The PDK used here is ASAP7 with modified .lib files: the timing, capacitance and power values were changed, while the .lef, .gds and wire RC files are unchanged. All results below are for the modified .lib, and differ from what the original PDK gives.

## config.mk

```make
export PLATFORM = asap7
export DESIGN_NAME = snl_turn_controller_flat
export DESIGN_NICKNAME = d
export VERILOG_FILES = /design/src/rtl/snl_turn_controller_if.sv /design/src/rtl/snl_turn_controller.sv /design/src/flat_wrapper.sv
export SDC_FILE = /design/constraint.sdc
export NUM_CORES = 1
export LEC_CHECK = 0
export BUFFER_PORTS_ARGS = -buffer_cell BUFx2_ASAP7_75t_R
export CAP_MARGIN = 10
export CORE_UTILIZATION = 25
export CORNER = TC
export DETAILED_ROUTE_END_ITERATION = 6
export PLACE_DENSITY_LB_ADDON = 0.25
export SYNTH_ARGS = -nofsm -noshare
export SYNTH_HDL_FRONTEND = slang
export SYNTH_SLANG_ARGS = --single-unit
export TC_NLDM_LIB_FILES = /design/modified/asap7sc7p5t_AO_RVT_TT_nldm_211120.lib /design/modified/asap7sc7p5t_INVBUF_RVT_TT_nldm_220122.lib /design/modified/asap7sc7p5t_OA_RVT_TT_nldm_211120.lib /design/modified/asap7sc7p5t_SIMPLE_RVT_TT_nldm_211120.lib /design/modified/asap7sc7p5t_SEQ_RVT_TT_nldm_220123.lib
```

## constraint.sdc

```tcl
# times in ps, capacitances in fF
create_clock -name clock -period 1349 [get_ports clock]
set_clock_uncertainty 15 [all_clocks]
set_input_delay 202.35 -clock clock [delete_from_list [all_inputs] [get_ports clock]]
set_output_delay 202.35 -clock clock [all_outputs]
set_load 1 [all_outputs]
```

## src/rtl/snl_turn_controller_if.sv

```systemverilog
`default_nettype none
// ---------------------------------------------------------------------------
// Module   : snl_turn_controller_if
// Purpose  : Bundles the roll/dice inputs, the board-ROM query pair and the
//            game-state outputs of the Snakes-and-Ladders turn controller.
// Revision : 1.0  initial release
// ---------------------------------------------------------------------------
interface snl_turn_controller_if;
  // Environment -> controller
  logic        roll_req;
  logic [3:0]  dice_value;
  logic [6:0]  sq_dest;
  // Controller -> environment
  logic [6:0]  sq_query;
  logic [1:0]  cur_player;
  logic [27:0] positions;
  logic [3:0]  dice_latched;
  logic        busy;
  logic        turn_done;
  logic        invalid_roll;
  logic        winner_valid;
  logic [1:0]  winner_id;

  // Environment side: keys, dice generator, board ROM, display
  modport master (
    output roll_req, dice_value, sq_dest,
    input  sq_query, cur_player, positions, dice_latched,
    input  busy, turn_done, invalid_roll, winner_valid, winner_id
  );

  // Controller side
  modport slave (
    input  roll_req, dice_value, sq_dest,
    output sq_query, cur_player, positions, dice_latched,
    output busy, turn_done, invalid_roll, winner_valid, winner_id
  );
endinterface
`default_nettype wire

```

## src/rtl/snl_turn_controller.sv

```systemverilog
`default_nettype none
// ---------------------------------------------------------------------------
// Module   : snl_turn_controller
// Purpose  : Round-robin turn sequencer: latches a dice roll, advances the
//            current player, resolves snakes/ladders via the board ROM,
//            commits the square and flags the winner.
// Revision : 1.0  initial release
// ---------------------------------------------------------------------------
module snl_turn_controller #(
  parameter int NUM_PLAYERS  = 2,
  parameter int BOARD_MAX    = 100,
  parameter int EXACT_FINISH = 1,
  parameter int SIX_REPEAT   = 1
) (
  input  logic                 clock,
  input  logic                 reset,
  snl_turn_controller_if.slave bus
);

  localparam logic [7:0] C_BMAX8  = 8'(BOARD_MAX);
  localparam logic [6:0] C_BMAX7  = 7'(BOARD_MAX);
  localparam logic [1:0] C_LAST_P = 2'(NUM_PLAYERS - 1);

  typedef enum logic [2:0] {
    S_IDLE   = 3'd0,
    S_MOVE   = 3'd1,
    S_LOOKUP = 3'd2,
    S_COMMIT = 3'd3,
    S_WIN    = 3'd4
  } state_t;

  state_t      state_q;
  logic        roll_q;
  logic [6:0]  pos_q [0:3];
  logic [1:0]  cur_q;
  logic [3:0]  dl_q;
  logic [6:0]  sq_q;      // doubles as the move target once MOVE completes
  logic [6:0]  fin_q;
  logic        td_q;
  logic        inv_q;
  logic        winv_q;
  logic [1:0]  wid_q;

  logic [7:0]  sum_d;
  logic [6:0]  tgt_d;
  logic [6:0]  fin_d;
  logic        edge_d;
  logic        dice_ok_d;

  // Move arithmetic, ROM destination validation and roll-edge qualification
  always_comb begin
    sum_d     = {1'b0, pos_q[cur_q]} + {4'd0, dl_q};
    tgt_d     = sum_d[6:0];
    if (sum_d > C_BMAX8) begin
      tgt_d = (EXACT_FINISH != 0) ? pos_q[cur_q] : C_BMAX7;
    end
    fin_d     = ((bus.sq_dest != 7'd0) && (bus.sq_dest <= C_BMAX7)) ? bus.sq_dest : sq_q;
    edge_d    = bus.roll_req & ~roll_q;
    dice_ok_d = (bus.dice_value >= 4'd1) && (bus.dice_value <= 4'd6);
  end

  // Turn state machine with registered outputs
  always_ff @(posedge clock or posedge reset) begin
    if (reset) begin
      state_q <= S_IDLE;
      roll_q  <= 1'b0;
      for (int i = 0; i < 4; i++) pos_q[i] <= 7'd1;
      cur_q   <= 2'd0;
      dl_q    <= 4'd0;
      sq_q    <= 7'd0;
      fin_q   <= 7'd0;
      td_q    <= 1'b0;
      inv_q   <= 1'b0;
      winv_q  <= 1'b0;
      wid_q   <= 2'd0;
    end else begin
      roll_q <= bus.roll_req;
      td_q   <= 1'b0;
      inv_q  <= 1'b0;
      case (state_q)
        S_IDLE: begin
          if (edge_d) begin
            if (dice_ok_d) begin
              dl_q    <= bus.dice_value;
              state_q <= S_MOVE;
            end else begin
              inv_q <= 1'b1;
            end
          end
        end
        S_MOVE: begin
          sq_q    <= tgt_d;
          state_q <= S_LOOKUP;
        end
        S_LOOKUP: begin
          fin_q   <= fin_d;
          state_q <= S_COMMIT;
        end
        S_COMMIT: begin
          pos_q[cur_q] <= fin_q;
          td_q         <= 1'b1;
          if (fin_q == C_BMAX7) begin
            winv_q  <= 1'b1;
            wid_q   <= cur_q;
            state_q <= S_WIN;
          end else begin
            // A six keeps the turn with the same player when enabled
            if (!((SIX_REPEAT != 0) && (dl_q == 4'd6))) begin
              cur_q <= (cur_q == C_LAST_P) ? 2'd0 : cur_q + 2'd1;
            end
            state_q <= S_IDLE;
          end
        end
        S_WIN: begin
          state_q <= S_WIN;
        end
        default: state_q <= S_IDLE;
      endcase
    end
  end

  assign bus.sq_query     = sq_q;
  assign bus.cur_player   = cur_q;
  assign bus.positions    = {pos_q[3], pos_q[2], pos_q[1], pos_q[0]};
  assign bus.dice_latched = dl_q;
  assign bus.busy         = (state_q != S_IDLE) && (state_q != S_WIN);
  assign bus.turn_done    = td_q;
  assign bus.invalid_roll = inv_q;
  assign bus.winner_valid = winv_q;
  assign bus.winner_id    = wid_q;

endmodule
`default_nettype wire

```

## src/flat_wrapper.sv

```systemverilog
// flat-port wrapper written by rule: the top's interface ports become plain ports
module snl_turn_controller_flat 
#(
  parameter int NUM_PLAYERS  = 2,
  parameter int BOARD_MAX    = 100,
  parameter int EXACT_FINISH = 1,
  parameter int SIX_REPEAT   = 1
)
  (clock, reset, bus_roll_req, bus_dice_value, bus_sq_dest, bus_sq_query, bus_cur_player, bus_positions, bus_dice_latched, bus_busy, bus_turn_done, bus_invalid_roll, bus_winner_valid, bus_winner_id);
  snl_turn_controller_if bus_i ();
  input  logic clock;
  input  logic reset;
  input wire logic [$bits(bus_i.roll_req)-1:0] bus_roll_req;
  input wire logic [$bits(bus_i.dice_value)-1:0] bus_dice_value;
  input wire logic [$bits(bus_i.sq_dest)-1:0] bus_sq_dest;
  output wire logic [$bits(bus_i.sq_query)-1:0] bus_sq_query;
  output wire logic [$bits(bus_i.cur_player)-1:0] bus_cur_player;
  output wire logic [$bits(bus_i.positions)-1:0] bus_positions;
  output wire logic [$bits(bus_i.dice_latched)-1:0] bus_dice_latched;
  output wire logic [$bits(bus_i.busy)-1:0] bus_busy;
  output wire logic [$bits(bus_i.turn_done)-1:0] bus_turn_done;
  output wire logic [$bits(bus_i.invalid_roll)-1:0] bus_invalid_roll;
  output wire logic [$bits(bus_i.winner_valid)-1:0] bus_winner_valid;
  output wire logic [$bits(bus_i.winner_id)-1:0] bus_winner_id;
  assign bus_i.roll_req = bus_roll_req;
  assign bus_i.dice_value = bus_dice_value;
  assign bus_i.sq_dest = bus_sq_dest;
  assign bus_sq_query = bus_i.sq_query;
  assign bus_cur_player = bus_i.cur_player;
  assign bus_positions = bus_i.positions;
  assign bus_dice_latched = bus_i.dice_latched;
  assign bus_busy = bus_i.busy;
  assign bus_turn_done = bus_i.turn_done;
  assign bus_invalid_roll = bus_i.invalid_roll;
  assign bus_winner_valid = bus_i.winner_valid;
  assign bus_winner_id = bus_i.winner_id;
  snl_turn_controller #(.NUM_PLAYERS(NUM_PLAYERS), .BOARD_MAX(BOARD_MAX), .EXACT_FINISH(EXACT_FINISH), .SIX_REPEAT(SIX_REPEAT)) u_core (.clock(clock), .reset(reset), .bus(bus_i));
endmodule
```

## asap7_excerpts/config.mk

```make
# Excerpt of asap7/config.mk
# A value set with ?= is a default, which the design's own settings replace.
export DONT_USE_CELLS          = *x1p*_ASAP7* *xp*_ASAP7*
export DONT_USE_CELLS          += SDF* ICG*
export MIN_ROUTING_LAYER       ?= M2
export MIN_CLK_ROUTING_LAYER   ?= M4
export MAX_ROUTING_LAYER       ?= M7
```

## asap7_excerpts/tech.lef

```lef
# Excerpt of asap7/lef/asap7_tech_1x_201209.lef
LAYER M2
  TYPE ROUTING ;
  DIRECTION HORIZONTAL ;
  WIDTH 0.018 ;
  PITCH 0.045 0.036 ;
END M2
LAYER M3
  TYPE ROUTING ;
  DIRECTION VERTICAL ;
  PITCH 0.036 ;
  WIDTH 0.018 ;
END M3
LAYER M4
  TYPE ROUTING ;
  DIRECTION HORIZONTAL ;
  PITCH 0.048 ;
  WIDTH 0.024 ;
END M4
LAYER M5
  TYPE ROUTING ;
  DIRECTION VERTICAL ;
  PITCH 0.048 ;
  WIDTH 0.024 ;
END M5
LAYER M6
  TYPE ROUTING ;
  DIRECTION HORIZONTAL ;
  PITCH 0.064 ;
  WIDTH 0.032 ;
END M6
LAYER M7
  TYPE ROUTING ;
  DIRECTION VERTICAL ;
  PITCH 0.064 ;
  WIDTH 0.032 ;
  TYPE ROUTING ;
  DIRECTION VERTICAL ;
END M7
# Excerpt of asap7/lef/asap7sc7p5t_28_R_1x_220121a.lef
SITE asap7sc7p5t
  CLASS CORE ;
  SIZE 0.054 BY 0.270 ;
END asap7sc7p5t
```

## asap7_excerpts/setRC.tcl

```tcl
# Excerpt of asap7/setRC.tcl
# Resistance in kohm and capacitance in fF, per um of wire. Final timing uses extracted values instead.
set_layer_rc -layer M2 -resistance 4.62311E-02 -capacitance 1.84542E-01
set_layer_rc -layer M3 -resistance 3.63251E-02 -capacitance 1.53955E-01
set_layer_rc -layer M4 -resistance 2.03083E-02 -capacitance 1.89434E-01
set_layer_rc -layer M5 -resistance 1.93005E-02 -capacitance 1.71593E-01
set_layer_rc -layer M6 -resistance 1.18619E-02 -capacitance 1.76146E-01
set_layer_rc -layer M7 -resistance 1.25311E-02 -capacitance 1.47030E-01
set_wire_rc -signal -resistance 3.23151E-02 -capacitance 1.73323E-01
set_wire_rc -clock -resistance 5.13971E-02 -capacitance 1.44549E-01
```

## asap7_excerpts/modified/cells.lib

```liberty
/* modified .lib (not the original values) */
/* Excerpt of the modified library that the flow read. It holds, for a selection of cell families,
   the type with the most instances after synthesis (run 1). It also covers part of the worst setup
   path after layout (run 1). Delay tables are given for some arcs of that path, cut to the rows and
   columns near its slews and loads. Of an arc's conditions, only those that set its delay on the
   path are kept. Further tables are examples, with their first few index points only. All files
   have the units and conditions of the first. Other cells, attributes and tables are omitted. */
/* /design/modified/asap7sc7p5t_AO_RVT_TT_nldm_211120.lib (modified) */
library (asap7sc7p5t_AO_RVT_TT_nldm_211120) {
  delay_model : table_lookup;
  capacitive_load_unit (1,ff);
  leakage_power_unit : "1pW";
  time_unit : "1ps";
  voltage_unit : "1V";
  nom_voltage : 0.7;
  lu_table_template (delay_template_7x7_x1) {
    variable_1 : input_net_transition;
    variable_2 : total_output_net_capacitance;
  }
  cell (AO211x2_ASAP7_75t_R) {
    area : 0.23328;
    pin (Y) {
      direction : output;
      function : "(A1 * A2) + (B) + (C)";
      timing () {
        related_pin : "B";
        timing_sense : positive_unate;
        timing_type : combinational;
        when : "(A1 * !A2 * !C)";
        cell_rise (delay_template_7x7_x1) {
          index_1 ("20, 40");
          index_2 ("1.44, 2.88");
          values ( \
            "32.9513, 37.259", \
            "40.5144, 44.8202" \
          );
        }
      }
    }
    pin (A1) {
      direction : input;
      capacitance : 0.687536;
      rise_capacitance : 0.676191;
      fall_capacitance : 0.687536;
    }
    pin (A2) {
      direction : input;
      capacitance : 0.647816;
      rise_capacitance : 0.642043;
      fall_capacitance : 0.647816;
    }
    pin (B) {
      direction : input;
      capacitance : 0.623302;
      rise_capacitance : 0.612891;
      fall_capacitance : 0.623302;
    }
    pin (C) {
      direction : input;
      capacitance : 0.6535;
      rise_capacitance : 0.6535;
      fall_capacitance : 0.652115;
    }
  }
  cell (AOI21x1_ASAP7_75t_R) {
    area : 0.11664;
    leakage_power () {
      value : 71.097;
    }
    pin (Y) {
      direction : output;
      function : "(!A1 * !B) + (!A2 * !B)";
    }
    pin (A1) {
      direction : input;
      capacitance : 0.845515;
      rise_capacitance : 0.835111;
      fall_capacitance : 0.845515;
    }
    pin (A2) {
      direction : input;
      capacitance : 0.7321;
      rise_capacitance : 0.7321;
      fall_capacitance : 0.731473;
    }
    pin (B) {
      direction : input;
      capacitance : 0.862121;
      rise_capacitance : 0.862121;
      fall_capacitance : 0.860624;
    }
  }
}
/* /design/modified/asap7sc7p5t_INVBUF_RVT_TT_nldm_220122.lib (modified) */
library (asap7sc7p5t_INVBUF_RVT_TT_nldm_211120) {
  lu_table_template (delay_template_7x7_x1) {
    variable_1 : input_net_transition;
    variable_2 : total_output_net_capacitance;
  }
  cell (BUFx2_ASAP7_75t_R) {
    area : 0.0729;
    leakage_power () {
      value : 102.319;
    }
    pin (Y) {
      direction : output;
      function : "A";
      timing () {
        related_pin : "A";
        timing_sense : positive_unate;
        timing_type : combinational;
        cell_rise (delay_template_7x7_x1) {
          index_1 ("5, 10");
          index_2 ("1.44, 2.88");
          values ( \
            "21.0811, 25.2085", \
            "23.294, 27.3347" \
          );
        }
      }
    }
    pin (A) {
      direction : input;
      capacitance : 0.475508;
      rise_capacitance : 0.475508;
      fall_capacitance : 0.475465;
    }
  }
  cell (INVx1_ASAP7_75t_R) {
    area : 0.04374;
    leakage_power () {
      value : 35.8112;
    }
    pin (Y) {
      direction : output;
      function : "!A";
      timing () {
        related_pin : "A";
        timing_sense : negative_unate;
        timing_type : combinational;
        cell_rise (delay_template_7x7_x1) {
          index_1 ("5, 10");
          index_2 ("0.72, 1.44, 2.88");
          values ( \
            "7.39065, 10.5301, 16.6658", \
            "9.30832, 12.429, 18.5248" \
          );
        }
      }
    }
    pin (A) {
      direction : input;
      capacitance : 0.582732;
      rise_capacitance : 0.582732;
      fall_capacitance : 0.582468;
    }
  }
}
/* /design/modified/asap7sc7p5t_OA_RVT_TT_nldm_211120.lib (modified) */
library (asap7sc7p5t_OA_RVT_TT_nldm_211120) {
  lu_table_template (delay_template_7x7_x1) {
    variable_1 : input_net_transition;
    variable_2 : total_output_net_capacitance;
  }
  power_lut_template (power_template_7x7_x1) {
    variable_1 : input_transition_time;
    variable_2 : total_output_net_capacitance;
  }
  cell (OA211x2_ASAP7_75t_R) {
    area : 0.11664;
    pin (Y) {
      direction : output;
      function : "(A1 * B * C) + (A2 * B * C)";
      timing () {
        related_pin : "A1";
        timing_sense : positive_unate;
        timing_type : combinational;
        cell_rise (delay_template_7x7_x1) {
          index_1 ("20, 40, 80");
          index_2 ("1.44, 2.88");
          values ( \
            "34.7804, 39.4952", \
            "41.3207, 46.0546", \
            "50.8813, 55.7019" \
          );
        }
      }
    }
    pin (A1) {
      direction : input;
      capacitance : 0.419759;
      rise_capacitance : 0.415486;
      fall_capacitance : 0.419759;
    }
    pin (A2) {
      direction : input;
      capacitance : 0.444541;
      rise_capacitance : 0.44432;
      fall_capacitance : 0.444541;
    }
    pin (B) {
      direction : input;
      capacitance : 0.338678;
      rise_capacitance : 0.338678;
      fall_capacitance : 0.333292;
    }
    pin (C) {
      direction : input;
      capacitance : 0.34783;
      rise_capacitance : 0.34783;
      fall_capacitance : 0.340436;
    }
  }
  cell (OA21x2_ASAP7_75t_R) {
    area : 0.10206;
    leakage_power () {
      value : 177.822;
    }
    pin (Y) {
      direction : output;
      function : "(A1 * B) + (A2 * B)";
      internal_power () {
        related_pin : "B";
        when : "(!A1 * A2)";
        rise_power (power_template_7x7_x1) {
          index_1 ("5, 10");
          index_2 ("1.44, 2.88, 5.76");
          values ( \
            "0.178497, 0.187123, 0.195875", \
            "0.174692, 0.183058, 0.192033" \
          );
        }
      }
    }
    pin (A1) {
      direction : input;
      capacitance : 0.477028;
      rise_capacitance : 0.470545;
      fall_capacitance : 0.477028;
    }
    pin (A2) {
      direction : input;
      capacitance : 0.503006;
      rise_capacitance : 0.502175;
      fall_capacitance : 0.503006;
    }
    pin (B) {
      direction : input;
      capacitance : 0.492482;
      rise_capacitance : 0.492482;
      fall_capacitance : 0.485995;
    }
  }
}
/* /design/modified/asap7sc7p5t_SIMPLE_RVT_TT_nldm_211120.lib (modified) */
library (asap7sc7p5t_SIMPLE_RVT_TT_nldm_211120) {
  lu_table_template (delay_template_7x7_x1) {
    variable_1 : input_net_transition;
    variable_2 : total_output_net_capacitance;
  }
  power_lut_template (power_template_7x7_x1) {
    variable_1 : input_transition_time;
    variable_2 : total_output_net_capacitance;
  }
  cell (AND2x2_ASAP7_75t_R) {
    area : 0.08748;
    leakage_power () {
      value : 127.318;
    }
    pin (Y) {
      direction : output;
      function : "(A * B)";
      timing () {
        related_pin : "B";
        timing_sense : positive_unate;
        timing_type : combinational;
        cell_rise (delay_template_7x7_x1) {
          index_1 ("10, 20, 40, 80, 160, 320");
          index_2 ("1.44, 2.88");
          values ( \
            "34.2985, 40.1753", \
            "39.2669, 45.1003", \
            "47.5725, 53.5486", \
            "58.5582, 64.5993", \
            "73.0007, 79.3742", \
            "90.5093, 97.7711" \
          );
        }
      }
    }
    pin (A) {
      direction : input;
      capacitance : 0.352828;
      rise_capacitance : 0.352828;
      fall_capacitance : 0.343175;
    }
    pin (B) {
      direction : input;
      capacitance : 0.384215;
      rise_capacitance : 0.383998;
      fall_capacitance : 0.384215;
    }
  }
  cell (FAx1_ASAP7_75t_R) {
    area : 0.20412;
    pin (CON) {
      direction : output;
      function : "(!A * !B) + (!A * !CI) + (!B * !CI)";
      timing () {
        related_pin : "B";
        timing_sense : negative_unate;
        timing_type : combinational;
        when : "(A * !CI)";
        cell_fall (delay_template_7x7_x1) {
          index_1 ("20, 40");
          index_2 ("1.44, 2.88, 5.76, 11.52");
          values ( \
            "27.0066, 36.1854, 54.2017, 90.0184", \
            "33.8465, 43.1992, 61.3721, 97.0972" \
          );
        }
      }
    }
    pin (SN) {
      direction : output;
      function : "(A * B * !CI) + (A * !B * CI) + (!A * B * CI) + (!A * !B * !CI)";
    }
    pin (A) {
      direction : input;
      capacitance : 1.37022;
      rise_capacitance : 1.36747;
      fall_capacitance : 1.37022;
    }
    pin (B) {
      direction : input;
      capacitance : 1.49753;
      rise_capacitance : 1.49689;
      fall_capacitance : 1.49753;
    }
    pin (CI) {
      direction : input;
      capacitance : 1.12084;
      rise_capacitance : 1.11922;
      fall_capacitance : 1.12084;
    }
  }
  cell (MAJx2_ASAP7_75t_R) {
    area : 0.13122;
    leakage_power () {
      value : 143.548;
    }
    pin (Y) {
      direction : output;
      function : "(A * B) + (A * C) + (B * C)";
    }
    pin (A) {
      direction : input;
      capacitance : 0.448213;
      rise_capacitance : 0.44794;
      fall_capacitance : 0.448213;
    }
    pin (B) {
      direction : input;
      capacitance : 0.845782;
      rise_capacitance : 0.839078;
      fall_capacitance : 0.845782;
    }
    pin (C) {
      direction : input;
      capacitance : 0.719257;
      rise_capacitance : 0.719257;
      fall_capacitance : 0.718633;
    }
  }
  cell (NAND2x1_ASAP7_75t_R) {
    area : 0.08748;
    leakage_power () {
      value : 72.9884;
    }
    pin (Y) {
      direction : output;
      function : "(!A) + (!B)";
      timing () {
        related_pin : "A";
        timing_sense : negative_unate;
        timing_type : combinational;
        cell_rise (delay_template_7x7_x1) {
          index_1 ("5, 10, 20");
          index_2 ("0.72, 1.44");
          values ( \
            "15.5657, 20.0119", \
            "18.1387, 22.731", \
            "23.626, 28.1318" \
          );
        }
      }
      internal_power () {
        related_pin : "B";
        rise_power (power_template_7x7_x1) {
          index_1 ("5, 10, 20");
          index_2 ("0.72, 1.44");
          values ( \
            "0.323805, 0.336685", \
            "0.311066, 0.321158", \
            "0.298464, 0.306143" \
          );
        }
      }
    }
    pin (A) {
      direction : input;
      capacitance : 0.980281;
      rise_capacitance : 0.980281;
      fall_capacitance : 0.944431;
    }
    pin (B) {
      direction : input;
      capacitance : 0.980428;
      rise_capacitance : 0.978955;
      fall_capacitance : 0.980428;
    }
  }
  cell (NOR2x1_ASAP7_75t_R) {
    area : 0.08748;
    leakage_power () {
      value : 41.0314;
    }
    pin (Y) {
      direction : output;
      function : "(!A * !B)";
      timing () {
        related_pin : "A";
        timing_sense : negative_unate;
        timing_type : combinational;
        cell_rise (delay_template_7x7_x1) {
          index_1 ("20, 40");
          index_2 ("0.72, 1.44");
          values ( \
            "13.8814, 17.1975", \
            "17.2362, 21.2308" \
          );
        }
      }
    }
    pin (A) {
      direction : input;
      capacitance : 0.851156;
      rise_capacitance : 0.819182;
      fall_capacitance : 0.851156;
    }
    pin (B) {
      direction : input;
      capacitance : 0.864603;
      rise_capacitance : 0.864603;
      fall_capacitance : 0.862503;
    }
  }
  cell (OR3x1_ASAP7_75t_R) {
    area : 0.08748;
    leakage_power () {
      value : 69.1505;
    }
    pin (Y) {
      direction : output;
      function : "(A) + (B) + (C)";
      timing () {
        related_pin : "A";
        timing_sense : positive_unate;
        timing_type : combinational;
        cell_rise (delay_template_7x7_x1) {
          index_1 ("5, 10");
          index_2 ("0.72, 1.44, 2.88");
          values ( \
            "12.5064, 15.3831, 20.8499", \
            "14.0816, 16.9528, 22.4282" \
          );
        }
      }
    }
    pin (A) {
      direction : input;
      capacitance : 0.591509;
      rise_capacitance : 0.591509;
      fall_capacitance : 0.589412;
    }
    pin (B) {
      direction : input;
      capacitance : 0.553062;
      rise_capacitance : 0.541743;
      fall_capacitance : 0.553062;
    }
    pin (C) {
      direction : input;
      capacitance : 0.553348;
      rise_capacitance : 0.540973;
      fall_capacitance : 0.553348;
    }
  }
  cell (TIEHIx1_ASAP7_75t_R) {
    area : 0.04374;
    leakage_power () {
      value : 0.438416;
    }
    pin (H) {
      direction : output;
      function : "1";
    }
  }
  cell (XNOR2x2_ASAP7_75t_R) {
    area : 0.16038;
    leakage_power () {
      value : 132.461;
    }
    pin (Y) {
      direction : output;
      function : "(A * B) + (!A * !B)";
      timing () {
        related_pin : "A";
        timing_sense : positive_unate;
        timing_type : combinational;
        when : "B";
        cell_rise (delay_template_7x7_x1) {
          index_1 ("5, 10, 20");
          index_2 ("1.44, 2.88, 5.76");
          values ( \
            "30.8349, 36.0387, 44.9753", \
            "32.4606, 37.6638, 46.6022", \
            "35.6262, 40.8121, 49.7173" \
          );
        }
      }
    }
    pin (A) {
      direction : input;
      capacitance : 0.797577;
      rise_capacitance : 0.794082;
      fall_capacitance : 0.797577;
    }
    pin (B) {
      direction : input;
      capacitance : 0.771085;
      rise_capacitance : 0.771085;
      fall_capacitance : 0.685331;
    }
  }
}
/* /design/modified/asap7sc7p5t_SEQ_RVT_TT_nldm_220123.lib (modified) */
library (asap7sc7p5t_SEQ_RVT_TT_nldm_220123) {
  lu_table_template (delay_template_7x7) {
    variable_1 : input_net_transition;
    variable_2 : total_output_net_capacitance;
  }
  power_lut_template (passive_power_template_7x1) {
    variable_1 : input_transition_time;
  }
  cell (DFFASRHQNx1_ASAP7_75t_R) {
    area : 0.37908;
    leakage_power () {
      value : 190.446;
    }
    pin (QN) {
      direction : output;
      function : "IQN";
      timing () {
        related_pin : "CLK";
        timing_sense : non_unate;
        timing_type : rising_edge;
        cell_rise (delay_template_7x7) {
          index_1 ("20, 40, 80");
          index_2 ("23.04, 46.08");
          values ( \
            "137.365, 218.654", \
            "142.448, 223.467", \
            "149.47, 230.65" \
          );
        }
      }
    }
    pin (CLK) {
      direction : input;
      capacitance : 0.453641;
      rise_capacitance : 0.453641;
      fall_capacitance : 0.451874;
      internal_power () {
        when : "(!D * !RESETN * !SETN * !QN)";
        rise_power (passive_power_template_7x1) {
          index_1 ("5, 10");
          values ( \
            "0.250993, 0.248262" \
          );
        }
      }
    }
    pin (D) {
      direction : input;
      capacitance : 0.550445;
      rise_capacitance : 0.550445;
      fall_capacitance : 0.54758;
    }
    pin (RESETN) {
      direction : input;
      capacitance : 0.724994;
      rise_capacitance : 0.724994;
      fall_capacitance : 0.722578;
    }
    pin (SETN) {
      direction : input;
      capacitance : 1.05786;
      rise_capacitance : 1.0557;
      fall_capacitance : 1.05786;
    }
    ff (IQN,IQNN) {
      clear : "!SETN";
      clocked_on : "CLK";
      next_state : "!D";
      preset : "!RESETN";
    }
  }
}
```

The following results are with the modified .lib, not the original.
# Word level (Yosys, flattened, before mapping)
# Cells that the tools add are included.
[totals]
inputBits = 14
word_cells = 65
register_bits = 57
output_inout_bits = 47
[op_classes]
magnitude_cmp = 6
addsub = 2
mux = 17
n_bitwise = 5
reduce_logical = 11
n_eq_ne = 10
[ops]
columns = ["operator", "n"]
rows = [
  ["2-to-1 mux 7 bit", 5],
  ["bitwise mux 28 bit", 1],
  ["one-hot mux 3 bit (5 select lines)", 1],
  ["binary-select mux 7 bit (select 2 bit)", 1],
  ["demux 7 bit (select 2 bit)", 1],
  ["2-to-1 mux 3 bit", 3],
  ["adder 7 x 4 -> 8 bit", 1],
  ["greater-than comparator 8 x 7 -> 1 bit (second input constant)", 1],
  ["equality test 7 bit (second input constant)", 1],
  ["less-or-equal comparator 7 bit (second input constant)", 1],
  ["nonzero test 7 bit", 1],
  ["equality test 3 x 2 -> 1 bit (second input constant)", 2],
  ["AND reduction 3 bit", 2],
  ["equality test 4 x 3 -> 1 bit (second input constant)", 1],
  ["greater-or-equal comparator 4 x 1 -> 1 bit (second input constant)", 1],
  ["less-or-equal comparator 4 x 3 -> 1 bit (second input constant)", 1],
  ["logical AND 1 bit", 4],
  ["2-to-1 mux 1 bit", 4],
  ["!= test 2 x 1 -> 1 bit (second input constant)", 2],
  ["AND reduction 2 bit", 2],
  ["equality test 3 x 1 -> 1 bit (second input constant)", 1],
  ["equality test 3 bit (second input constant)", 1],
  ["greater-or-equal comparator 3 bit (second input constant)", 1],
  ["zero test 3 bit", 1],
  ["9 further kinds", 11],
]

# Depth between registers and ports, before layout
# Gate-level depths: netlist (run 1).
[logic_depth]
ltp_word = 7
ltp_mapped = 14
mapped_depth_nobuf = 11

# Least setup slack after synthesis (run 1)
# OpenSTA, ideal clock, no wires.
[synth_path]
kind = "register to register"
startpoint = "register u_core.cur_q[1], in the netlist u_core.bus.cur_player[1]"
endpoint = "register u_core.sq_q[0], in the netlist u_core.bus.sq_query[0]"
setup_slack_ps = 824.5
period_less_slack_ps = 524.5
setup_ps = 7.0
path_buffers = 3
required_ps = 1327.0
arrival_ps = 502.6
stages_incl_launch_ff = 15
cell_sequence = "DFFASRHQNx1 > BUFx12f > INVx6 > AO211x2 > AO21x1 > BUFx3 > FAx1 > AND2x2 > AO22x1 > OA31x2 > OA33x2 > OR2x2 > OR3x1 > OA211x2 > BUFx6f"
[synth_between]
elab_chain_len = 7
[synth_lines]
columns = ["element", "line_no", "text"]
rows = [
  ["from (decl)", "snl_turn_controller.sv:35", "logic [1:0] cur_q;"],
  ["from (signal assigned)", "snl_turn_controller.sv:109", "cur_q <= (cur_q == C_LAST_P) ? 2'd0 : cur_q + 2'd1;"],
  ["NOT 2 -> 3 bit (implied by the code) (*)", "snl_turn_controller.sv:52, snl_turn_controller.sv:55", ""],
  ["binary-select mux 7 bit (select 2 bit) (*)", "snl_turn_controller.sv:52, snl_turn_controller.sv:55", ""],
  ["2-to-1 mux 7 bit (implied by the code) (*) (2 in series)", "snl_turn_controller.sv:52, snl_turn_controller.sv:55", ""],
  ["adder 7 x 4 -> 8 bit", "snl_turn_controller.sv:52", "sum_d = {1'b0, pos_q[cur_q]} + {4'd0, dl_q};"],
  ["greater-than comparator 8 x 7 -> 1 bit", "snl_turn_controller.sv:54", "if (sum_d > C_BMAX8) begin"],
  ["2-to-1 mux 7 bit (*)", "snl_turn_controller.sv:54", ""],
  ["to (signal assigned)", "snl_turn_controller.sv:92", "sq_q <= tgt_d;"],
  ["to (decl)", "snl_turn_controller.sv:37", "logic [6:0] sq_q;"],
]
# Mark *: on every way between the ends. The rest lies on a longest branch, timed or not. The select of a mux whose other input is x is not followed.
# A chain may end at the register's enable or synchronous reset.

# Final worst setup path (run 1)
[layout_path]
startpoint = "register u_core.cur_q[1], in the netlist u_core.bus.cur_player[1]"
endpoint = "register u_core.sq_q[4], in the netlist u_core.bus.sq_query[4]"
# The elaborated chain is that of the path after synthesis.

# Cells and area after synthesis (run 1), for the excerpt's cell types
[synth_cells_by_type]
columns = ["lib_cell", "n", "total_area_um2"]
rows = [
  ["INVx1", 58, 2.537],
  ["DFFASRHQNx1", 57, 21.608],
  ["NAND2x1", 52, 4.549],
  ["OA21x2", 40, 4.082],
  ["BUFx2", 23, 1.677],
  ["OA211x2", 21, 2.449],
  ["AND2x2", 13, 1.137],
  ["OR3x1", 12, 1.050],
  ["AOI21x1", 10, 1.166],
  ["NOR2x1", 8, 0.700],
  ["XNOR2x2", 5, 0.802],
  ["AO211x2", 4, 0.933],
  ["MAJx2", 2, 0.262],
  ["FAx1", 1, 0.204],
  ["TIEHIx1", 1, 0.044],
  ["other types (29)", 76, 9.827],
  ["all cells", 383, 53.027],
]

# Cell delays on the worst setup path of the routed design (run 1)
# Extracted parasitics: loads include the wires, and delays are computed at the effective capacitance, not at the whole load.
[layout_path_start]
kind = "register to register"
launch_clock_arrival_ps = 75.6
[layout_path_arcs]
columns = ["lib_cell", "pins", "edges", "wire_delay_in_ps", "input_transition_ps", "output_load_fF", "arc_delay_ps"]
rows = [
  ["DFFASRHQNx1", "CLK->QN", "rise->rise", 0.0, 23.2, 24.47, 139.7],
  ["AND2x2", "B->Y", "rise->rise", 5.3, 210.8, 0.76, 75.4],
  ["AO211x2", "B->Y", "rise->rise", 0.1, 24.4, 1.02, 33.3],
  ["AO21x1", "A2->Y", "rise->rise", 0.1, 16.0, 2.35, 32.0],
  ["FAx1", "B->CON", "rise->fall", 0.1, 29.8, 3.55, 43.7],
  ["AND2x2", "B->Y", "fall->fall", 0.2, 63.9, 1.29, 58.5],
  ["AO22x1", "B1->Y", "fall->fall", 0.1, 19.4, 0.98, 35.9],
  ["OA31x2", "A3->Y", "fall->fall", 0.1, 15.2, 2.33, 32.5],
  ["OA33x2", "A3->Y", "fall->fall", 0.2, 19.0, 1.67, 49.8],
  ["NOR2x1", "A->Y", "fall->rise", 0.1, 20.3, 1.00, 15.2],
  ["AND2x2", "B->Y", "rise->rise", 0.1, 15.2, 2.33, 40.4],
  ["OA211x2", "A1->Y", "rise->rise", 0.2, 25.7, 0.75, 34.3],
]
[layout_path_end]
arrival_ps = 673.1
required_ps = 1393.4
setup_slack_ps = 720.4

The following results are with the modified .lib, not the original.
==> run summary, run 1 <==
Status - finished, final reports clean
Post-Synthesis Cells - 383
Post-synthesis sequential area ratio - 40.7%
Peak supply drop - 0.00116 V
Worst setup path category - reg2reg
Worst R2R Setup Slack - 720 ps
Worst hold path class - reg2reg
WL M3 - 534 um
Crit path DAT - 673 ps
Crit end category - flip-flop
Routed wire length - 1200 um
Final WS setup - 720 ps
Vias - 3646
Die ar. - 274 sq um
Design Area, Final - 61.1 sq um
Unique cell type count in the Yosys netlist - 44
Layout Cells excl Fill - 588
N_diodes - 0
Hold_ws - 41.2 ps
Final nets - 493
Post-CTS Hold Fix Bufs - 0
M2 wire length - 546 um
Starting Density - 25.5%
Hold EP - u_core.bus.winner_valid$_DFFE_PP0P_
I/O Buffers - 60
Placed Area - 59.6 sq um
Chip height - 16.6 um
Post-DP HPWL - 917 um
Initial DRC Count - 94
Fin. max-slew vios - 0
Num rows - 53
Rel. slew slack - 28.5%
Chip width - 16.6 um
Fmax - 1.59 GHz
Min-Delay Path Depth - 1
CTS tree - done
Drt pass-1 iters - 3
P&R area growth vs syn - 15.2%
Vias per std cell - 6.20
Most frequent cells in the layout - BUFx2, INVx1, DFFASRHQNx1, TIEHIx1, NAND2x1
Leak - 31.8 nW
Synth Flop Type - DFFASRHQNx1
Final number of hold-violating endpoints - 0
Cells on worst reg2reg path - 11
Reg-to-reg endpoint - u_core.bus.sq_query[4]$_DFFE_PP0P_
Later-pin clock latency in the skew report - 77 ps
Clock buffer depth - 2
WL per Instance - 2.03 um
R2R Path Start - u_core.bus.cur_player[1]$_DFFE_PP0P_
Core box area - 208 sq um
CTS sink count - 57
Final min period - 629 ps
Post-CTS Resized - 0
Worst setup SP type - flip-flop
RSZ-0062 raised after global routing - no
Share of layout cells above drive strength 1 - 37.8%
Number of synthesized register bits - 57
Io pins - 61
Drt drc - 0
Total GRT Usage - 5.38%
Largest net degree at the start of global routing - 58
Crit-path max FO - 30
Min-delay src - u_core.bus.winner_valid$_DFFE_PP0P_
Avg Inst Size Synth - 0.138 sq um
Area of the mapped netlist - 53.0 sq um
Routed wl M4 - 80 um
Asr flop ratio synth - 100%
Total CTS buffers - 9
Placed Instances - 573
Final setup fails - 0
Post CTS Setup Buffer Count - 0
First-pass GRT wire length - 1850 um
Htree depth - 3
Worst EP required - 1393 ps
Vias in the first global route - 3366
Final ANT Viol Nets - 0
Gpl congestion - 0.544
MaxCap Viol Count - 0
Syn. warnings - 1
Grt ovf - 0
Clk pin slew, worst setup/hold paths - 24 ps
Post-route clock period utilization - 46.6%
Power Dens Cells - 4950 nW/um^2
Worst slew pin tran - 229 ps
Pre-CTS setup slack - 725 ps
Commonest non-fill, non-tap cell in the layout - BUFx2
Setup TNS - 0 ps
Root Driver - BUFx4
[metal layers]
| layer | up-vias | share of wire [%] | GRT usage [%] |
|---|---|---|---|
| M5 | 0 | 2.8 | 1.59 |
| M7 | - | 0 | 0 |
| M1 | 1396 | - | - |
| M2 | 2057 | 46 | 13.3 |
| M4 | 37 | 6.7 | 2.19 |
| M6 | 0 | 0 | 0 |
| M3 | 156 | 45 | 9.48 |
[cells in the mapped netlist (all sizes together), types with 2 or more instances]
cell type,number,share of area (%)
AO221,2,0.58
AO21,8,1.3
NAND2,52,8.6
INV,60,5.1
AOI211,4,1.3
OA21,40,7.7
AOI221,2,0.77
MAJ,2,0.49
XNOR2,5,1.5
AO211,4,1.8
NAND3,2,0.60
OA22,2,0.55
DFFASRHQN,57,41
OR3,12,2.0
OR4,8,1.5
OAI21,5,1.1
BUF,33,6.6
AOI21,10,2.2
OA31,2,0.82
AND3,12,2.0
OA211,21,4.6
AND2,15,2.7
OR2,6,1.0
NOR2,8,1.3
[per-stage QoR]
stage               total power [mW]  util [%]
finish                         0.302      29.4
global route                   0.318      29.4
CTS                            0.305      29.4
detailed placement             0.267      28.7
global placement               0.267      28.7
floorplan                      0.251         -
[logic make-up after synthesis]
logic type               share of synthesized area, %
AO/OA/AOI/OAI                                    24.6
XOR/XNOR                                         1.81
adder cells (fa/ha/maj)                         0.880
buffers and inverters                            11.7
flip-flops                                       40.7
other                                          0.0825
AND/OR/NAND/NOR                                  20.2
[worst max-delay path, stage by stage, from the launching register on]
cell	delay [ps]
DFFASRHQNx1	140
AND2x2	75
AO211x2	33
AO21x1	32
FAx1	44
AND2x2	59
AO22x1	36
OA31x2	33
OA33x2	50
NOR2x1	15
AND2x2	40
OA211x2	34
[worst max-delay path by stage]
stage,start,endpoint,cells after the start
after floorplan,u_core.bus.cur_player[1]$_DFFE_PP0P_,u_core.bus.sq_query[0]$_DFFE_PP0P_,14
after global placement,u_core.bus.cur_player[1]$_DFFE_PP0P_,u_core.bus.sq_query[0]$_DFFE_PP0P_,11
after detailed placement,u_core.bus.cur_player[1]$_DFFE_PP0P_,u_core.bus.sq_query[4]$_DFFE_PP0P_,11
after CTS,u_core.bus.cur_player[1]$_DFFE_PP0P_,u_core.bus.sq_query[4]$_DFFE_PP0P_,11
after global routing,u_core.bus.cur_player[1]$_DFFE_PP0P_,u_core.bus.sq_query[4]$_DFFE_PP0P_,11
final,u_core.bus.cur_player[1]$_DFFE_PP0P_,u_core.bus.sq_query[4]$_DFFE_PP0P_,11
[state kept, by name, indices dropped and copies added, names as in the netlist]
register,flops
u_core.state_q,3
u_core.bus.winner_valid,1
u_core.bus.dice_latched,4
u_core.bus.winner_id,2
u_core.bus.turn_done,1
u_core.bus.sq_query,7
u_core.bus.cur_player,2
u_core.bus.invalid_roll,1
u_core.fin_q,7
u_core.bus.positions,28
u_core.roll_q,1
[layout make-up]
type,instances,area (sq um)
well taps,106,3.09
clock buffers,13,1.39
flip-flops and latches,57,21.6
fillers,1020,147
repair buffers,61,4.46
tie cells,57,2.49
multi-input cells,232,25.2
inverters,60,2.73
clock inverters,2,0.131
[report_power, final]
group          switching [mW]  internal (mW)
clock                  0.0174         0.0205
combinational          0.0735          0.107
sequential             0.0219         0.0624
total                   0.113          0.190
Note: power is estimated with default switching activity, not from simulation.
==> inputs of run 2 (changes only) <==
--- a/config.mk
+++ b/config.mk
@@ -5,6 +5,7 @@
 export SDC_FILE = /design/constraint.sdc
 export NUM_CORES = 1
 export LEC_CHECK = 0
+export ABC_AREA = 1
 export BUFFER_PORTS_ARGS = -buffer_cell BUFx2_ASAP7_75t_R
 export CAP_MARGIN = 10
 export CORE_UTILIZATION = 25
==> constraint.sdc (replaced) <==
# times in ps, capacitances in fF
create_clock -name clock -period 640 [get_ports clock]
set_clock_uncertainty 15 [all_clocks]
set_input_delay 96 -clock clock [delete_from_list [all_inputs] [get_ports clock]]
set_output_delay 96 -clock clock [all_outputs]
set_load 1 [all_outputs]
The following results are with the modified .lib, not the original.
==> run 2 against run 1 <==
Compared with the run above:
- sequential share of layout area rose by 0.95 points
- register-to-register slack got worse by 590 ps
- sequential power rose by 84%
- cell count rose by 3.1%
- synthesized area fell by 1.5%
- critical path depth rose by 3
- first-iteration DRC count fell by 27%
- worst hold slack got worse by 32 ps
- utilization fell by 0.56 points
- power rose by 76%
- worst setup slack got worse by 590 ps
- clock power rose by 110%
- largest cell class unchanged
- largest power group unchanged
==> run summary, run 2 <==
Status - finished, final reports clean
Post-synthesis sequential area ratio - 41.4% (+0.64 points)
Avg Inst Size Synth - 0.125 sq um (-10%)
Largest cells by area after synthesis - DFFASRHQNx1, NOR2x1, BUFx2, INVx1, AO21x1
Chip height - 16.5 um (-0.68%)
Htree depth - 3 (unchanged)
Clock buffer depth - 2 (unchanged)
Most frequent cells in the layout - NOR2x1, INVx1, BUFx2, DFFASRHQNx1, TIEHIx1
Synth Flop Type - DFFASRHQNx1
Commonest non-fill, non-tap cell in the layout - NOR2x1
Area of the mapped netlist - 52.2 sq um (-1.5%)
Final setup fails - 0 (unchanged)
R2R Path Start - u_core.bus.cur_player[0]$_DFFE_PP0P_
Starting Density - 25.3% (-0.20 points)
Final min period - 513 ps (-116 ps)
Num rows - 53 (unchanged)
Vias in the first global route - 3418 (+1.5%)
MaxCap Viol Count - 0 (unchanged)
Reg-to-reg endpoint - u_core.bus.sq_query[0]$_DFFE_PP0P_
Final ANT Viol Nets - 0 (unchanged)
Most frequent cells after synthesis - NOR2x1, INVx1, DFFASRHQNx1
Power Dens Cells - 8950 nW/um^2 (+81%)
Vias per std cell - 5.75 (-7.3%)
Cells on worst reg2reg path - 14 (+3)
Leak - 25.9 nW (-18%)
WL M3 - 543 um (+1.7%)
Final Util - 28.8% (-0.56 points)
Post CTS Setup Buffer Count - 0 (unchanged)
Die ar. - 271 sq um (-1.3%)
Clk pin slew, worst setup/hold paths - 24 ps (about the same)
Fmax - 1.95 GHz (+23%)
Drt drc - 0 (unchanged)
Max FFs per register - 28 (unchanged)
Routed wire length - 1150 um (-3.5%)
Crit path to - u_core.bus.sq_query[0]$_DFFE_PP0P_
Placed Instances - 590 (+3.0%)
Total CTS buffers - 9 (unchanged)
Post-Synthesis Cells - 419 (+9.4%)
Worst setup path category - reg2reg
First-pass GRT wire length - 1770 um (-4.4%)
Share of the synthesized area in the top cell type - 41.4% (+0.64 points)
Io pins - 61 (unchanged)
P&R area growth vs syn - 13.9%
Root Driver - BUFx4
Final number of hold-violating endpoints - 0 (unchanged)
Crit path DAT - 559 ps (-114 ps)
WL per Instance - 1.90 um (-6.4%)
Initial DRC Count - 69 (-27%)
Largest net degree at the start of global routing - 34 (-41%)
Later-pin clock latency in the skew report - 78 ps (+2 ps)
Post-route clock period utilization - 80.1% (+34 points)
Asr flop ratio synth - 100% (unchanged)
Layout Cells excl Fill - 606 (+3.1%)
Share of layout cells above drive strength 1 - 21.8% (-16 points)
Routed wl M4 - 91 um (+14%)
Final nets - 510 (+3.4%)
RSZ-0062 raised after global routing - no
Worst hold path class - in2reg
Chip width - 16.5 um (-0.68%)
Worst R2R Setup Slack - 127 ps (-593 ps)
Rel. slew slack - 33.4% (+4.9 points)
Worst setup SP type - flip-flop
Number of synthesized register bits - 57 (unchanged)
Count leader, synth - NOR2x1
Crit-path max FO - 14 (-53%)
Setup crit start - u_core.bus.cur_player[0]$_DFFE_PP0P_
Crit end category - flip-flop
Cell taking the most area after synthesis - DFFASRHQNx1
Vias - 3485 (-4.4%)
Grt ovf - 0 (unchanged)
M2 wire length - 467 um (-14%)
CTS sink count - 57 (unchanged)
Min-Delay Path Depth - 1 (unchanged)
Gpl congestion - 0.539 (-0.88%)
Hold_ws - 9.62 ps (-31.6 ps)
N_diodes - 0 (unchanged)
Setup TNS - 0 ps (unchanged)
I/O Buffers - 60 (unchanged)
Total GRT Usage - 5.43% (+0.049 points)
Post-DP HPWL - 910 um (-0.78%)
Drt pass-1 iters - 4 (+1)
Worst EP required - 686 ps (-708 ps)
Worst slew pin tran - 213 ps (-15.7 ps)
Post-CTS Hold Fix Bufs - 0 (unchanged)
Peak supply drop - 0.00156 V (+34%)
Unique cell type count in the Yosys netlist - 30 (-32%)
Core box area - 206 sq um (-0.74%)
Top Layer Used - M5
Syn. warnings - 1 (unchanged)
CTS tree - done
Post-CTS Resized - 0 (unchanged)
Fin. max-slew vios - 0 (unchanged)
-- run 2: cell types whose count changed in the layout (fill, tap and decap cells not counted), sizes merged, moves of 10 or more --
| cell | change |
|---|---|
| AO21 | +28 |
| OA211 | -20 |
| OA21 | -30 |
| AO22 | +10 |
| NAND2 | -47 |
| NOR2 | +79 |
| INV | +28 |
| OAI21 | +16 |
-- run 2: per-stage QoR --
| step | instance area (sq um) | setup slack (ps) | power, mW |
|---|---|---|---|
| 2_1_floorplan | 54.7 | 191 | 0.428 |
| 3_3_place_gp | 58.0 | 134 | 0.458 |
| 3_5_place_dp | 58.0 | 123 | 0.459 |
| 4_1_cts | 59.5 | 124 | 0.539 |
| 5_1_grt | 59.5 | 96.4 | 0.560 |
| 6_report | 59.5 | 127 | 0.532 |
-- run 2: cells by family (layout without fill, tap and decap cells) --
group	Yosys count	in the layout	synth area share, %
compound gates	94	94	19.4
other cells	1	57	0.0838
simple gates	127	127	22.7
buf+inv	137	162	15.5
fa+ha+maj	1	1	0.391
xor+xnor	2	2	0.614
flops	57	57	41.4
-- run 2: power by group --
part / internal (mW) / total, mW / switching, mW
sequential: 0.126 / 0.155 / 0.0289
clock: 0.0390 / 0.0790 / 0.0399
combinational: 0.145 / 0.298 / 0.153
-- run 2: layer usage --
layer / up-vias / GRT usage (%)
M4: 47 / 2.27
M2: 1921 / 12.2
M5: 0 / 2.04
M7: - / 0
M3: 161 / 10.3
M6: 0 / 0
M1: 1356 / -
-- run 2: critical path, stage by stage (launching register included) --
cell and delay [ps]:
DFFASRHQNx1 103, INVx3 47, NOR2x1 19, OAI21x1 18, AOI21x1 33, INVx1 21, FAx1 44, AOI21x1 44
NOR2x1 26, NOR2x1 17, NOR3x1 14, AOI21x1 32, INVx3 26, NOR2x1 16, OAI21x1 18
-- run 2: cell type report --
| type | instances | area (sq um) |
|---|---|---|
| Tie cell | 57 | 2.49 |
| Clock buffer | 11 | 1.15 |
| Sequential cell | 57 | 21.6 |
| Timing Repair Buffer | 61 | 4.46 |
| Fill cell | 1005 | 147 |
| Clock inverter | 5 | 0.350 |
| Inverter | 85 | 3.85 |
| Tap cell | 106 | 3.09 |
| Multi-Input combinational cell | 224 | 22.5 |
-- run 2: worst min-delay path by stage --
stage	startpoint	to	slack (ps)
after floorplan	u_core.fin_q[6]$_DFFE_PP0P_	u_core.fin_q[6]$_DFFE_PP0P_	36
after global placement	u_core.fin_q[6]$_DFFE_PP0P_	u_core.fin_q[6]$_DFFE_PP0P_	38
after detailed placement	u_core.fin_q[6]$_DFFE_PP0P_	u_core.fin_q[6]$_DFFE_PP0P_	39
after CTS	bus_roll_req	u_core.roll_q$_DFF_PP0_	6
after global routing	bus_roll_req	u_core.roll_q$_DFF_PP0_	3
final	bus_roll_req	u_core.roll_q$_DFF_PP0_	10
==> inputs of run 3 (changes only) <==
==> constraint.sdc (replaced) <==
# times in ps, capacitances in fF
create_clock -name clock -period 450 [get_ports clock]
set_clock_uncertainty 15 [all_clocks]
set_input_delay 67.5 -clock clock [delete_from_list [all_inputs] [get_ports clock]]
set_output_delay 67.5 -clock clock [all_outputs]
set_load 1 [all_outputs]
The following results are with the modified .lib, not the original.
==> run 3 against run 2 <==
Compared with the run above:
- power increased by 46%
- utilization up 0.62 points
- via count rose by 2.6%
- critical endpoint is now u_core.bus.sq_query[3]$_DFFE_PP0P_
- largest power group unchanged
==> run summary, run 3 (same netlist as run 2, synthesis figures left out) <==
Fin. max-slew vios - 0 (unchanged)
Max FFs per register - 28 (unchanged)
Vias in the first global route - 3385 (-0.97%)
Root Driver - BUFx4
Worst EP required - 494 ps (-192 ps)
Grt ovf - 0 (unchanged)
Rel. slew slack - 37.7% (+4.4 points)
Vias - 3574 (+2.6%)
I/O Buffers - 60 (unchanged)
Final number of hold-violating endpoints - 0 (unchanged)
Vias per std cell - 5.77 (+0.40%)
P&R area growth vs syn - 16.4%
CTS sink count - 57 (unchanged)
Worst path slowest cell - DFFASRHQNx1
Total GRT Usage - 5.42% (-0.0096 points)
Final Power - 0.776 mW (+46%)
Fmax - 2.34 GHz (+20%)
Commonest non-fill, non-tap cell in the layout - NOR2x1
Later-pin clock latency in the skew report - 76 ps (-2 ps)
Clock buffer depth - 2 (unchanged)
Final setup fails - 0 (unchanged)
Crit path DAT - 472 ps (-86 ps)
Most frequent cells in the layout - NOR2x1, INVx1, BUFx2, DFFASRHQNx1, TIEHIx1
WL M3 - 556 um (+2.4%)
Initial DRC Count - 33 (-52%)
Num rows - 53 (unchanged)
Post-route clock period utilization - 95.1% (+15 points)
Total CTS buffers - 9 (unchanged)
Max stage delay on crit path - 71 ps (-32 ps)
Setup crit start - u_core.bus.cur_player[0]$_DFFE_PP0P_
Clk pin slew, worst setup/hold paths - 24 ps (about the same)
Crit end category - flip-flop
Worst slew pin tran - 199 ps (-13.9 ps)
Cells on worst reg2reg path - 15 (+1)
Drt drc - 0 (unchanged)
Final ANT Viol Nets - 0 (unchanged)
Final WS setup - 21.9 ps (-105 ps)
Placed Area - 58.7 sq um (+1.3%)
First-pass GRT wire length - 1790 um (+0.90%)
Filler cell count - 1004 (-0.10%)
Post-DP HPWL - 922 um (+1.3%)
Starting Density - 25.3% (unchanged)
Core box area - 206 sq um (unchanged)
Io pins - 61 (unchanged)
Worst hold path class - in2reg
R2R Path Start - u_core.bus.cur_player[0]$_DFFE_PP0P_
Chip width - 16.5 um (unchanged)
MaxCap Viol Count - 0 (unchanged)
Gpl congestion - 0.543 (+0.69%)
CTS tree - done
Final min period - 428 ps (-84.8 ps)
Drt pass-1 iters - 3 (-1)
Crit path to - u_core.bus.sq_query[3]$_DFFE_PP0P_
Multi-input gate area - 22.5 sq um (+0.26%)
CP dominant cell by count - NOR2x1
Chip height - 16.5 um (unchanged)
Power Dens Cells - 12800 nW/um^2 (+43%)
Routed wl M4 - 84 um (-7.7%)
Reg-to-reg endpoint - u_core.bus.sq_query[3]$_DFFE_PP0P_
Peak supply drop - 0.00269 V (+73%)
Worst R2R Setup Slack - 22 ps (-105 ps)
Design Area, Final - 60.8 sq um (+2.2%)
FF/Latch Area - 21.6 sq um (unchanged)
Htree depth - 3 (unchanged)
Routed wire length - 1160 um (+0.87%)
Largest net degree at the start of global routing - 41 (+21%)
Crit-path max FO - 11 (-3)
Final nets - 526 (+3.1%)
N_diodes - 0 (unchanged)
WL per Instance - 1.88 um (-1.3%)
Cells along the critical path - BUFx6f -> NOR2x1 -> AOI21x1 -> OAI21x1 -> INVx1 -> FAx1 -> BUFx3 -> INVx1 -> NOR2x1 -> NOR3x1 -> NOR3x1 -> AOI21x1 -> INVx3 -> NOR2x1 -> OAI21x1
Worst setup SP type - flip-flop
Top Layer Used - M5
Pre-CTS setup slack - -0.821 ps (-124 ps)
Worst setup path category - reg2reg
M2 wire length - 479 um (+2.6%)
Leak - 27.6 nW (+6.4%)
Share of layout cells above drive strength 1 - 24.0% (+2.2 points)
Die ar. - 271 sq um (unchanged)
Status - finished, final reports clean
-- run 3: cell types whose count changed in the layout (fill, tap and decap cells not counted), sizes merged --
cell and delta:
BUF +17, INV -4
-- run 3: worst max-delay path, delay by kind of cell (launching register included) --
family | cells | cell delay [ps]
AO/OA/AOI/OAI | 4 | 82
adder cells (fa/ha/maj) | 1 | 32
buffers and inverters | 5 | 125
flip-flops | 1 | 71
AND/OR/NAND/NOR | 5 | 81
-- run 3: repair_timing --
action                     in CTS  in global routing
setup endpoints to repair       0                  6
gates resized for setup         0                  3
hold buffers                    1                  1
hold endpoints to repair        1                  1
setup buffers                   0                  6
-- run 3: how the worst min path moves through the flow --
| stage | start | slack, ps | endpoint | depth (start not counted) |
|---|---|---|---|---|
| finish | bus_dice_value[2] | 8 | u_core.bus.dice_latched[2]$_DFFE_PP0P_ | 2 |
| global route | bus_dice_value[2] | 2 | u_core.bus.dice_latched[2]$_DFFE_PP0P_ | 2 |
| global placement | u_core.fin_q[6]$_DFFE_PP0P_ | 38 | u_core.fin_q[6]$_DFFE_PP0P_ | 1 |
| floorplan | u_core.fin_q[6]$_DFFE_PP0P_ | 36 | u_core.fin_q[6]$_DFFE_PP0P_ | 1 |
| CTS | bus_roll_req | 0.7 | u_core.roll_q$_DFF_PP0_ | 2 |
| detailed placement | u_core.fin_q[6]$_DFFE_PP0P_ | 38 | u_core.fin_q[6]$_DFFE_PP0P_ | 1 |
-- run 3: area by class of cell --
class	count	area share [%]
clock buffers	12	1.94
clock inverters	1	0.0960
inverters	85	6.34
multi-input cells	224	37.1
flip-flops and latches	57	35.6
well taps	106	5.09
tie cells	57	4.10
repair buffers	77	9.79
-- run 3: report_power, final --
| part | total (mW) | switching (mW) | internal, mW |
|---|---|---|---|
| combinational | 0.459 | 0.230 | 0.229 |
| clock | 0.101 | 0.0498 | 0.0513 |
| sequential | 0.216 | 0.0360 | 0.180 |
| total | 0.776 | 0.316 | 0.460 |
-- run 3: metal layers --
layer	up-vias	global-route usage, %
M7	-	0
M6	0	0
M5	0	1.68
M4	39	2.03
M3	142	10.6
M2	2008	12.3
M1	1385	-
-- run 3: per-stage QoR --
stage	instances	utilization [%]	hold WS (ps)	TNS (ps)
4_1_cts	612	29.1	0.701	0
5_1_grt	619	29.4	2.17	-1.08
3_3_place_gp	598	28.5	38.2	0
6_report	619	29.4	8.41	0
3_5_place_dp	598	28.5	38.3	-0.821
2_1_floorplan	475	-	36.0	0
